$ cat src/rtl/riscv_pkg.sv
// Shared definitions for the data-memory arbiter: default widths and FSM encoding.
package riscv_pkg;

  localparam int DEF_ADDR_W = 8;
  localparam int DEF_DATA_W = 16;

  // Width of the read-latency down-counter; READ_LAT is limited to 1..7.
  localparam int LAT_CNT_W = 3;

  typedef enum logic [1:0] {
    IDLE   = 2'd0,
    ACCESS = 2'd1,
    WAIT   = 2'd2,
    RESP   = 2'd3
  } arb_state_t;

  // One-hot port vector for a single-bit port id.
  function automatic logic [1:0] port_onehot(input logic id);
    return id ? 2'b10 : 2'b01;
  endfunction

endpackage

$ cat src/rtl/rr_arb2.sv
// Two-way round-robin pick: a lone requester wins; on a tie the port
// that was not served last wins. Purely combinational.
module rr_arb2 (
  input  logic [1:0] req,
  input  logic       last,
  output logic [1:0] gnt_onehot,
  output logic       any
);

  genvar gi;
  generate
    for (gi = 0; gi < 2; gi++) begin : g_port
      localparam logic SELF = (gi == 1);
      // Win when alone, or when both ask and the other port was served last.
      assign gnt_onehot[gi] = req[gi] & (~req[1-gi] | (last != SELF));
    end
  endgenerate

  assign any = |req;

endmodule

$ cat src/rtl/riscv_dmem_arbiter.sv
// Shares the single-port data memory between the MEM stage (port 0) and the
// debug/loader port (port 1). One transaction in flight; round-robin on ties.
module riscv_dmem_arbiter
  import riscv_pkg::*;
#(
  parameter int ADDR_W   = DEF_ADDR_W,
  parameter int DATA_W   = DEF_DATA_W,
  parameter int READ_LAT = 1
) (
  input  logic              clock,
  input  logic              reset,
  input  logic              m0_req,
  input  logic              m0_we,
  input  logic [ADDR_W-1:0] m0_addr,
  input  logic [DATA_W-1:0] m0_wdata,
  output logic              m0_gnt,
  output logic              m0_rvalid,
  output logic [DATA_W-1:0] m0_rdata,
  input  logic              m1_req,
  input  logic              m1_we,
  input  logic [ADDR_W-1:0] m1_addr,
  input  logic [DATA_W-1:0] m1_wdata,
  output logic              m1_gnt,
  output logic              m1_rvalid,
  output logic [DATA_W-1:0] m1_rdata,
  output logic              mem_en,
  output logic              mem_we,
  output logic [ADDR_W-1:0] mem_addr,
  output logic [DATA_W-1:0] mem_wdata,
  input  logic [DATA_W-1:0] mem_rdata,
  output logic              busy
);

  arb_state_t             state_reg;
  logic                   winner_reg;
  logic                   we_reg;
  logic                   rr_last_reg;
  logic [LAT_CNT_W-1:0]   cnt_reg;
  logic [1:0]             gnt_reg;
  logic [1:0]             rvalid_reg;
  logic [1:0][DATA_W-1:0] rdata_reg;
  logic                   mem_en_reg;
  logic                   mem_we_reg;
  logic [ADDR_W-1:0]      mem_addr_reg;
  logic [DATA_W-1:0]      mem_wdata_reg;

  logic [1:0]             req_vec;
  logic [1:0]             arb_gnt;
  logic                   arb_any;
  logic                   pick_next;
  logic                   pick_we_next;
  logic [ADDR_W-1:0]      pick_addr_next;
  logic [DATA_W-1:0]      pick_wdata_next;

  assign req_vec = {m1_req, m0_req};

  rr_arb2 u_rr_arb2 (
    .req        (req_vec),
    .last       (rr_last_reg),
    .gnt_onehot (arb_gnt),
    .any        (arb_any)
  );

  // Payload of whichever port the arbiter picks this cycle.
  assign pick_next       = arb_gnt[1];
  assign pick_we_next    = pick_next ? m1_we    : m0_we;
  assign pick_addr_next  = pick_next ? m1_addr  : m0_addr;
  assign pick_wdata_next = pick_next ? m1_wdata : m0_wdata;

  // Arbitration FSM: latch the winner in IDLE, issue in ACCESS, wait out
  // the memory latency, then pulse rvalid to the winner only.
  always_ff @(posedge clock) begin
    if (reset) begin
      state_reg     <= IDLE;
      winner_reg    <= 1'b0;
      we_reg        <= 1'b0;
      rr_last_reg   <= 1'b1;
      cnt_reg       <= '0;
      gnt_reg       <= '0;
      rvalid_reg    <= '0;
      rdata_reg     <= '0;
      mem_en_reg    <= 1'b0;
      mem_we_reg    <= 1'b0;
      mem_addr_reg  <= '0;
      mem_wdata_reg <= '0;
    end else begin
      gnt_reg    <= '0;
      rvalid_reg <= '0;
      mem_en_reg <= 1'b0;
      mem_we_reg <= 1'b0;
      case (state_reg)
        IDLE: begin
          if (arb_any) begin
            winner_reg    <= pick_next;
            we_reg        <= pick_we_next;
            rr_last_reg   <= pick_next;
            mem_addr_reg  <= pick_addr_next;
            mem_wdata_reg <= pick_wdata_next;
            gnt_reg       <= arb_gnt;
            mem_en_reg    <= 1'b1;
            mem_we_reg    <= pick_we_next;
            state_reg     <= ACCESS;
          end
        end
        ACCESS: begin
          if (we_reg) begin
            state_reg <= IDLE;
          end else begin
            cnt_reg   <= LAT_CNT_W'(READ_LAT - 1);
            state_reg <= WAIT;
          end
        end
        WAIT: begin
          if (cnt_reg == '0) begin
            rdata_reg[winner_reg] <= mem_rdata;
            rvalid_reg            <= port_onehot(winner_reg);
            state_reg             <= RESP;
          end else begin
            cnt_reg <= cnt_reg - 1'b1;
          end
        end
        RESP: begin
          state_reg <= IDLE;
        end
        default: begin
          state_reg <= IDLE;
        end
      endcase
    end
  end

  assign m0_gnt    = gnt_reg[0];
  assign m1_gnt    = gnt_reg[1];
  assign m0_rvalid = rvalid_reg[0];
  assign m1_rvalid = rvalid_reg[1];
  assign m0_rdata  = rdata_reg[0];
  assign m1_rdata  = rdata_reg[1];
  assign mem_en    = mem_en_reg;
  assign mem_we    = mem_we_reg;
  assign mem_addr  = mem_addr_reg;
  assign mem_wdata = mem_wdata_reg;
  assign busy      = (state_reg != IDLE);

endmodule

$ cat config.mk
export PLATFORM = ihp-sg13g2
export DESIGN_NAME = riscv_dmem_arbiter
export DESIGN_NICKNAME = d
export VERILOG_FILES = /design/src/rtl/riscv_pkg.sv /design/src/rtl/rr_arb2.sv /design/src/rtl/riscv_dmem_arbiter.sv
export SDC_FILE = /design/constraint.sdc
export NUM_CORES = 1
export LEC_CHECK = 0
export BUFFER_PORTS_ARGS = -buffer_cell sg13g2_buf_1
export CAP_MARGIN = 5
export CORE_ASPECT_RATIO = 1.5
export CORE_MARGIN = 20
export CORE_UTILIZATION = 45
export DETAILED_ROUTE_END_ITERATION = 12
export PLACE_DENSITY = 0.75
export SYNTH_ARGS = -nofsm -noshare
export SYNTH_HDL_FRONTEND = slang
export SYNTH_HIERARCHICAL = 1
export SYNTH_SLANG_ARGS = --single-unit
$ cat constraint.sdc
create_clock -name clock -period 2.62 [get_ports clock]
set_clock_uncertainty 0.15 [all_clocks]
set_input_delay 0.524 -clock clock [delete_from_list [all_inputs] [get_ports clock]]
set_output_delay 0.524 -clock clock [all_outputs]
set_load 0.01 [all_outputs]
==> run summary, run 1 <==
status: finished, violations left
failing checks: fanout limit
# H-tree levels: 4
vias in the first global route: 2771
Tot Pwr: 2.55 mW
Metal2 WL: 6070 um
Synth area leader: dfrbpq_1
worst relative slew slack: 0.923
total track usage: 0.0714
Leak: 321 nW
Antenna Cells: 0
Final #Nets: 601
gr ovfl total: 0
pwr/cell area: 348 nW/um^2
Total Routed Length: 11500 um
Fmax: 666 MHz
pins over their fanout limit: 1
cell count after synthesis: 308
post-cts resize count: 0
wire per inst: 21.3 um
Post-Syn Area: 5530 um^2
Clock Tree Buf Depth: 2
Metal4 WL post-DR: 124 um
largest net degree at the start of global routing: 17
Core Box Area: 11900 um^2
Layout area overhead: 32.7%
peak supply drop: 3.83 mV
sequential share of the synthesized area: 0.621
final setup margin: 1.12 ns
Hold Path Depth: 2
Worst-Margin Slew: 0.193 ns
RR Startpoint: state_reg[0]$_SDFFE_PP0P_
post-synth cell types: 27
TritonRoute pass-1 iters: 4
CP endpoint kind: flop
Crit path largest cell delay: 0.19 ns
Die ar.: 22900 um^2
Starting Density: 0.463
r2r setup slk: 1.22 ns
worst hold path class: reg2reg
tapcell count: 0
Port Buf Inserts: 132
worst path cell trace: buf_1 > or2_1 > nand2b_2 > nor3_2 > buf_1 > buf_1 > a22oi_1 > o21ai_1
share of layout cells above drive strength 1: 0.0445
final setup fails: 0
Slowest cell on crit path: buf_1
worst r2r dst: mem_addr[5]$_SDFFE_PP0P_
IO Pins: 133
Fin. Hold Viols: 0
critical setup path kind: in2reg
global-route wire length before repair: 18000 um
hpwl dp: 9690 um
Worst path most repeated cell: buf_1
Synth area leaders: dfrbpq_1, nand2_1, a21oi_1, a22oi_1, o21ai_1
required time worst endpoint: 2.66 ns
vias: 2617
Clock Sinks: 70
Clock transition at path regs: 0.03 ns
reg2reg path depth: 7
min-delay src: m0_rdata[14]$_SDFFE_PP0P_
DR top layer: Metal4
Die Y: 176 um
Site Rows: 35
Tcrit/Tclk final: 0.573
Avg Cell Area, Syn: 17.9 um^2
Final Wtd Congestion: 0.585
cts bufs inserted: 17
Yosys reg bits: 70
max cap viols: 0
Clk Tree Root Cell: buf_4
Crit Path Max Fanout: 8
hold_buf cts: 0
1st-iter DRT viols: 108
pre-CTS setup slack: 0.806 ns
ANT nets after route: 0
Metal3 Wirelength: 5280 um
DR DRC count: 0
initial antenna violation count: 0
share of the synthesized area in the top cell type: 0.621
crit path DAT: 1.54 ns
Post-CTS Setup Repair Bufs: 0
RSZ-0062 raised after global routing: false
TritonCTS clock tree: built
Synth warnings: 4
ys flop type: dfrbpq_1
DIE WIDTH: 130 um
startpoint types: input port
setup TNS: 0 ns
vias per cell: 4.86
Clk Latency, worst-skew pair: 0.32 ns
Final min period: 1.50 ns
Final Max Slew Viols: 0
WHS Endpoint: m0_rdata[14]$_SDFFE_PP0P_
[through the flow]
step	instances	area [um^2]	utilization	hold WS, ns
2_1_floorplan	377	6030	-	0.124
3_3_place_gp	512	6890	0.577	0.134
3_5_place_dp	512	6890	0.577	0.140
4_1_cts	539	7330	0.614	0.148
5_1_grt	539	7330	0.614	0.158
6_report	539	7330	0.614	0.144
[worst max-delay path: cells and delay by family]
| family | cells | cell delay [ns] |
|---|---|---|
| AO/OA/AOI/OAI | 2 | 0.15 |
| buffers and inverters | 3 | 0.45 |
| AND/OR/NAND/NOR | 3 | 0.41 |
[placed cells by master, fill, tap and decap left out, drive strengths merged]
master | synthesis | layout
buf | 19 | 171
dfrbpq | 70 | 70
tiehi | 1 | 70
nand2 | 66 | 66
inv | 33 | 43
a21oi | 37 | 37
o21ai | 28 | 28
a22oi | 26 | 26
nor2 | 9 | 9
nor3 | 3 | 3
nand2b | 3 | 3
a21o | 2 | 2
nand3 | 2 | 2
and2 | 2 | 2
and3 | 2 | 2
nor2b | 1 | 1
nand3b | 1 | 1
nand4 | 1 | 1
and4 | 1 | 1
or2 | 1 | 1
[cell usage after synthesis (2+ instances only)]
cell	number
nor3_2	2
dfrbpq_1	70
nor2_2	2
a22oi_1	26
and3_1	2
buf_8	6
buf_1	6
and2_1	2
nand3_1	2
a21o_1	2
buf_2	5
buf_4	2
a21oi_1	37
nor2_1	7
nand2_1	66
inv_1	32
nand2b_1	2
o21ai_1	28
[final cells by class]
type                            instances  area [um^2]
Fill cell                             630         4610
Sequential cell                        70         3430
Multi-Input combinational cell        185         1650
Timing Repair Buffer                  154         1120
Tie cell                               70          508
Clock buffer                           17          392
Inverter                               33          185
Clock inverter                         10         54.4
[where the power goes]
part           internal [mW]  switching (mW)
clock                  0.470           0.286
combinational         0.0813           0.137
sequential              1.55          0.0258
[cells by family (layout without fill, tap and decap cells)]
family,after synthesis,count (layout),share of synthesized area
buffers and inverters,52,214,0.0804
AND/OR/NAND/NOR,92,92,0.135
AO/OA/AOI/OAI,93,93,0.162
flip-flops,70,70,0.621
other,1,70,0.00131
[worst max path at each step]
stage	slack (ns)	depth (start not counted)	endpoint	from
6_report	1.12	8	mem_addr[5]$_SDFFE_PP0P_	m1_req
4_1_cts	1.12	3	busy	state_reg[0]$_SDFFE_PP0P_
3_3_place_gp	0.89	9	mem_wdata[11]$_SDFFE_PP0P_	m1_req
2_1_floorplan	1.16	7	mem_addr[2]$_SDFFE_PP0P_	m1_req
3_5_place_dp	0.81	9	mem_wdata[11]$_SDFFE_PP0P_	m1_req
5_1_grt	1.03	9	mem_addr[5]$_SDFFE_PP0P_	m1_req
[layer usage]
| layer | vias to the layer above | GRT usage |
|---|---|---|
| Metal4 | 0 | 0 |
| Metal3 | 20 | 0.114 |
| Metal1 | 1465 | - |
| Metal2 | 1132 | 0.181 |
| Metal5 | - | 0 |
Power figures use the tool's default switching activity.
==> run 2, diff against run 1 <==
CORE_UTILIZATION = 44   (was 45)
PLACE_DENSITY = 0.77   (was 0.75)
clock period = 1.2 ns   (was 2.62 ns; I/O delays follow)
==> run summary, run 2 (synthesis gave the netlist of run 1 again) <==
Starting Density: 0.458
DIE WIDTH: 132 um
Final Non-Filler Cells: 626
Clk Tree Root Cell: buf_4
total track usage: 0.0880
Fmax: 878 MHz
largest net degree at the start of global routing: 17
r2r setup slk: 0.07 ns
reg2reg path depth: 6
Worst-Margin Slew: 0.185 ns
final instance area: 8710 um^2
pins over their fanout limit: 1
TritonCTS clock tree: built
status: finished, violations left
crit path launch: state_reg[0]$_SDFFE_PP0P_
worst r2r dst: m1_rdata[14]$_SDFFE_PP0P_
RR Startpoint: state_reg[0]$_SDFFE_PP0P_
DR DRC count: 0
Clock Tree Buf Depth: 2
worst hold path class: in2reg
worst path cell trace: nor2_2 > inv_4 > buf_2
Crit path largest cell delay: 0.20 ns
Setup crit end: busy
initial antenna violation count: 0
final setup margin: 0.0608 ns
share of layout cells above drive strength 1: 0.0767
commonest non-fill, non-tap cells in the layout: buf_1, tiehi, dfrbpq_1
Total Routed Length: 14800 um
IO Pins: 133
Slowest cell on crit path: dfrbpq_2
crit path DAT: 0.75 ns
Clock Sinks: 70
Clk Latency, worst-skew pair: 0.32 ns
Fin. Hold Viols: 0
Site Rows: 35
Antenna Cells: 0
gr ovfl total: 0
Die ar.: 23300 um^2
Layout area overhead: 57.6%
commonest non-fill, non-tap cell in the layout: buf_1
Leak: 276 nW
peak supply drop: 12.0 mV
startpoint types: flop
Sw Ratio: 0.179
Min Hold Slack: 0.0303 ns
Tcrit/Tclk final: 0.949
dpl cell area: 7130 um^2
TritonRoute pass-1 iters: 4
critical setup path kind: reg2out
ANT nets after route: 0
failing checks: fanout limit
tapcell count: 0
Core Box Area: 12100 um^2
share of power burned in registers: 0.595
wire per inst: 23.6 um
Final Wtd Congestion: 0.596
Pint: 4.76 mW
Clk pwr share: 0.285
CP endpoint kind: output pin
Clock transition at path regs: 0.03 ns
Crit Path Max Fanout: 5
global-route wire length before repair: 22100 um
required time worst endpoint: 0.81 ns
Final min period: 1.14 ns
1st-iter DRT viols: 181
cts bufs inserted: 17
Final Max Slew Viols: 0
vias in the first global route: 3146
Die Y: 177 um
Final #Nets: 688
placed cells: 528
vias: 3137
pre-CTS setup slack: -0.0338 ns
Psw: 1.04 mW
pwr/cell area: 666 nW/um^2
final setup fails: 0
combinational power share: 0.120
worst relative slew slack: 0.926
vias per cell: 5.01
# H-tree levels: 4
Port Buf Inserts: 132
max cap viols: 0
hpwl dp: 10300 um
-- run 2: cell types whose count changed in the layout (fill, tap and decap cells not counted) --
cell           change
a21o_1             -1
a21oi_2            +1
a21oi_1            -1
dlygate4sd3_1     +66
a21o_2             +1
buf_1              +2
buf_8              +6
dfrbpq_2           +3
buf_4              +2
buf_2             +11
dfrbpq_1           -3
-- run 2: cell type report --
type	count	area, um^2
clock buffers	17	392
clock inverters	10	54.4
fillers	535	3360
inverters	33	185
multi-input cells	185	1650
flip-flops and latches	70	3430
tie cells	70	508
repair buffers	241	2480
-- run 2: stage by stage --
step | power, mW | setup TNS (ns) | utilization
after floorplan | 3.76 | 0 | -
after global placement | 3.99 | 0 | 0.591
after detailed placement | 4.01 | -0.277 | 0.591
after CTS | 5.81 | 0 | 0.719
after global routing | 6.00 | -0.0219 | 0.722
final | 5.80 | 0 | 0.722
-- run 2: how the worst min path moves through the flow --
stage	from	to	slack [ns]	cells after the start
after floorplan	rr_last_reg$_SDFFE_PP1P_	rr_last_reg$_SDFFE_PP1P_	0.12	2
after global placement	m0_rdata[5]$_SDFFE_PP0P_	m0_rdata[5]$_SDFFE_PP0P_	0.13	2
after detailed placement	m0_rdata[5]$_SDFFE_PP0P_	m0_rdata[5]$_SDFFE_PP0P_	0.14	2
after CTS	reset	mem_en$_SDFF_PP0_	0.02	3
after global routing	reset	mem_en$_SDFF_PP0_	0.02	3
final	reset	mem_en$_SDFF_PP0_	0.03	3
-- run 2: worst max-delay path: cells and delay by family (launching register included) --
| kind | cells | cell delay, ns |
|---|---|---|
| flops | 1 | 0.20 |
| buf+inv | 2 | 0.14 |
| simple gates | 1 | 0.09 |
-- run 2: power groups by stage --
stage,combinational [mW],sequential [mW],clock [mW]
2_1_floorplan,0.268,3.49,0
3_3_place_gp,0.523,3.47,0
5_1_grt,0.761,3.46,1.78
6_report,0.696,3.45,1.65
4_1_cts,0.672,3.44,1.70
3_5_place_dp,0.536,3.47,0
-- run 2: metal layers --
layer / GRT usage / vias up / part of all wire / wire length (um)
Metal1: - / 1641 / - / -
Metal2: 0.249 / 1402 / 0.58 / 8520
Metal3: 0.118 / 94 / 0.38 / 5610
Metal4: 0.00368 / 0 / 0.043 / 632
Metal5: 0 / - / 0 / 0
-- run 2: timing repair --
| item | 4_1_cts | 5_1_grt |
|---|---|---|
| hold buffers | 66 | 0 |
| endpoints found under the setup margin | 8 | 13 |
| pin swaps | 2 | 1 |
| setup buffers | 3 | 2 |
| resized for setup | 1 | 5 |
| gates cloned | 0 | 0 |
| hold endpoints to repair | 58 | 0 |
==> run 3, diff against run 2 <==
CELL_PAD_IN_SITES_DETAIL_PLACEMENT = 1   (was default)
CELL_PAD_IN_SITES_GLOBAL_PLACEMENT = 1   (was default)
CORE_UTILIZATION = 34   (was 44)
PLACE_DENSITY = default   (was 0.77)
PLACE_DENSITY_LB_ADDON = 0.1   (was default)
REMOVE_ABC_BUFFERS = 1   (was default)
==> run summary, run 3 (synthesis gave the netlist of run 1 again) <==
Tcrit/Tclk final: 1.00
final setup fails: 1
gr ovfl total: 0
initial antenna violation count: 0
IO Pins: 133
Clk Tree Root Cell: buf_8
Total Routed Length: 15900 um
cts bufs inserted: 17
global-route wire length before repair: 24100 um
max cap viols: 0
Die ar.: 28300 um^2
Layout area overhead: 66.5%
Clk Latency, worst-skew pair: 0.30 ns
fill cell count: 1052
Die Y: 196 um
Worst path most repeated cell: buf_8
Fmax: 833 MHz
pins over their fanout limit: 1
Worst-Margin Slew: 0.173 ns
Clock Tree Buf Depth: 2
DR DRC count: 0
Final Max Slew Viols: 0
commonest non-fill, non-tap cells in the layout: buf_1, tiehi, dfrbpq_1
1st-iter DRT viols: 107
reg2reg path depth: 8
Leak: 415 nW
RR Startpoint: state_reg[1]$_SDFFE_PP0P_
Crit path largest cell delay: 0.20 ns
gr busiest metal: Metal2
total track usage: 0.0787
Hold Path Depth: 3
final setup margin: -0.000632 ns
worst r2r dst: mem_wdata[14]$_SDFFE_PP0P_
wire per inst: 25.3 um
# H-tree levels: 4
tapcell count: 0
ANT nets after route: 0
share of layout cells above drive strength 1: 0.0906
vias: 3054
required time worst endpoint: 1.22 ns
worst relative slew slack: 0.931
Final Wtd Congestion: 0.582
Crit Path Max Fanout: 7
Port Buf Inserts: 132
Clock transition at path regs: 0.03 ns
WHS Endpoint: mem_addr[7]$_SDFFE_PP0P_
peak supply drop: 12.8 mV
Clock Sinks: 70
r2r setup slk: -0.0006 ns
grt Metal4 use: 0.000326
largest net degree at the start of global routing: 17
vias in the first global route: 3336
CP endpoint kind: flop
Largest delay share family, worst path: buffers and inverters
pwr/cell area: 770 nW/um^2
CP Buf/Inv Count: 4
crit path DAT: 1.22 ns
critical setup path kind: reg2reg
Slowest cell on crit path: dfrbpq_2
Metal3 layer usage reported by global route: 0.119
Tot Pwr: 7.08 mW
status: finished, violations left
RSZ-0062 raised after global routing: true
DIE WIDTH: 144 um
Final min period: 1.20 ns
commonest non-fill, non-tap cell in the layout: buf_1
failing checks: fanout limit, setup timing
Final #Nets: 691
Site Rows: 40
worst path cell trace: buf_8 > nor2_2 > inv_4 > nor3_2 > buf_8 > buf_2 > a22oi_1 > o21ai_1
startpoint types: flop
Antenna Cells: 0
hpwl dp: 11300 um
Core Box Area: 15700 um^2
vias per cell: 4.86
GR Layer Usage Metal2: 0.206
pre-CTS setup slack: -0.0649 ns
Starting Density: 0.353
TritonCTS clock tree: built
min-delay src: m1_addr[7]
worst hold path class: in2reg
setup TNS: -0.000632 ns
TritonRoute pass-1 iters: 4
Fin. Hold Viols: 0
## run 3: layer usage
layer	vias to the layer above	wire (um)	part of all wire
Metal1	1648	-	-
Metal2	1366	8640	0.54
Metal3	40	7010	0.44
Metal4	0	268	0.017
Metal5	-	0	0
## run 3: repair_timing
item	4_1_cts	5_1_grt
hold buffers	55	0
setup buffers	6	10
endpoints found under the hold margin	55	0
gates resized for setup	4	16
endpoints found under the setup margin	33	49
pin swaps	2	26
## run 3: per-stage QoR
stage	utilization	area (um^2)	hold slack, ns	cells
3_5_place_dp	0.461	7230	0.136	532
3_3_place_gp	0.461	7230	0.132	532
6_report	0.587	9200	0.0127	629
5_1_grt	0.587	9200	0.0236	629
4_1_cts	0.574	9000	0.000121	620
2_1_floorplan	-	5770	0.128	358
## run 3: how the worst max path moves through the flow
stage,endpoint,cells after the start,from
after CTS,busy,4,state_reg[1]$_SDFFE_PP0P_
after floorplan,we_reg$_SDFFE_PP0P_,5,m1_req
final,mem_wdata[14]$_SDFFE_PP0P_,8,state_reg[1]$_SDFFE_PP0P_
after global routing,mem_wdata[10]$_SDFFE_PP0P_,8,state_reg[1]$_SDFFE_PP0P_
after global placement,mem_addr[7]$_SDFFE_PP0P_,8,m1_req
after detailed placement,mem_addr[7]$_SDFFE_PP0P_,8,m1_req
## run 3: where the power goes
group	switching (mW)	internal (mW)	total, mW
sequential	0.0567	3.39	3.45
clock	0.833	2.02	2.85
combinational	0.383	0.405	0.788
total	1.27	5.81	7.08
## run 3: cell type report
cell class                      instances  area [um^2]  share of cell area
Clock buffer                           17          749              0.0814
Clock inverter                         10         54.4             0.00591
Inverter                               33          185              0.0201
Multi-Input combinational cell        185         1650               0.179
Sequential cell                        70         3430               0.373
Tie cell                               70          508              0.0552
Timing Repair Buffer                  244         2630               0.285
## run 3: worst min-delay path: stages
cell and delay [ns]:
buf_1 0.05, a22oi_1 0.06, o21ai_1 0.04
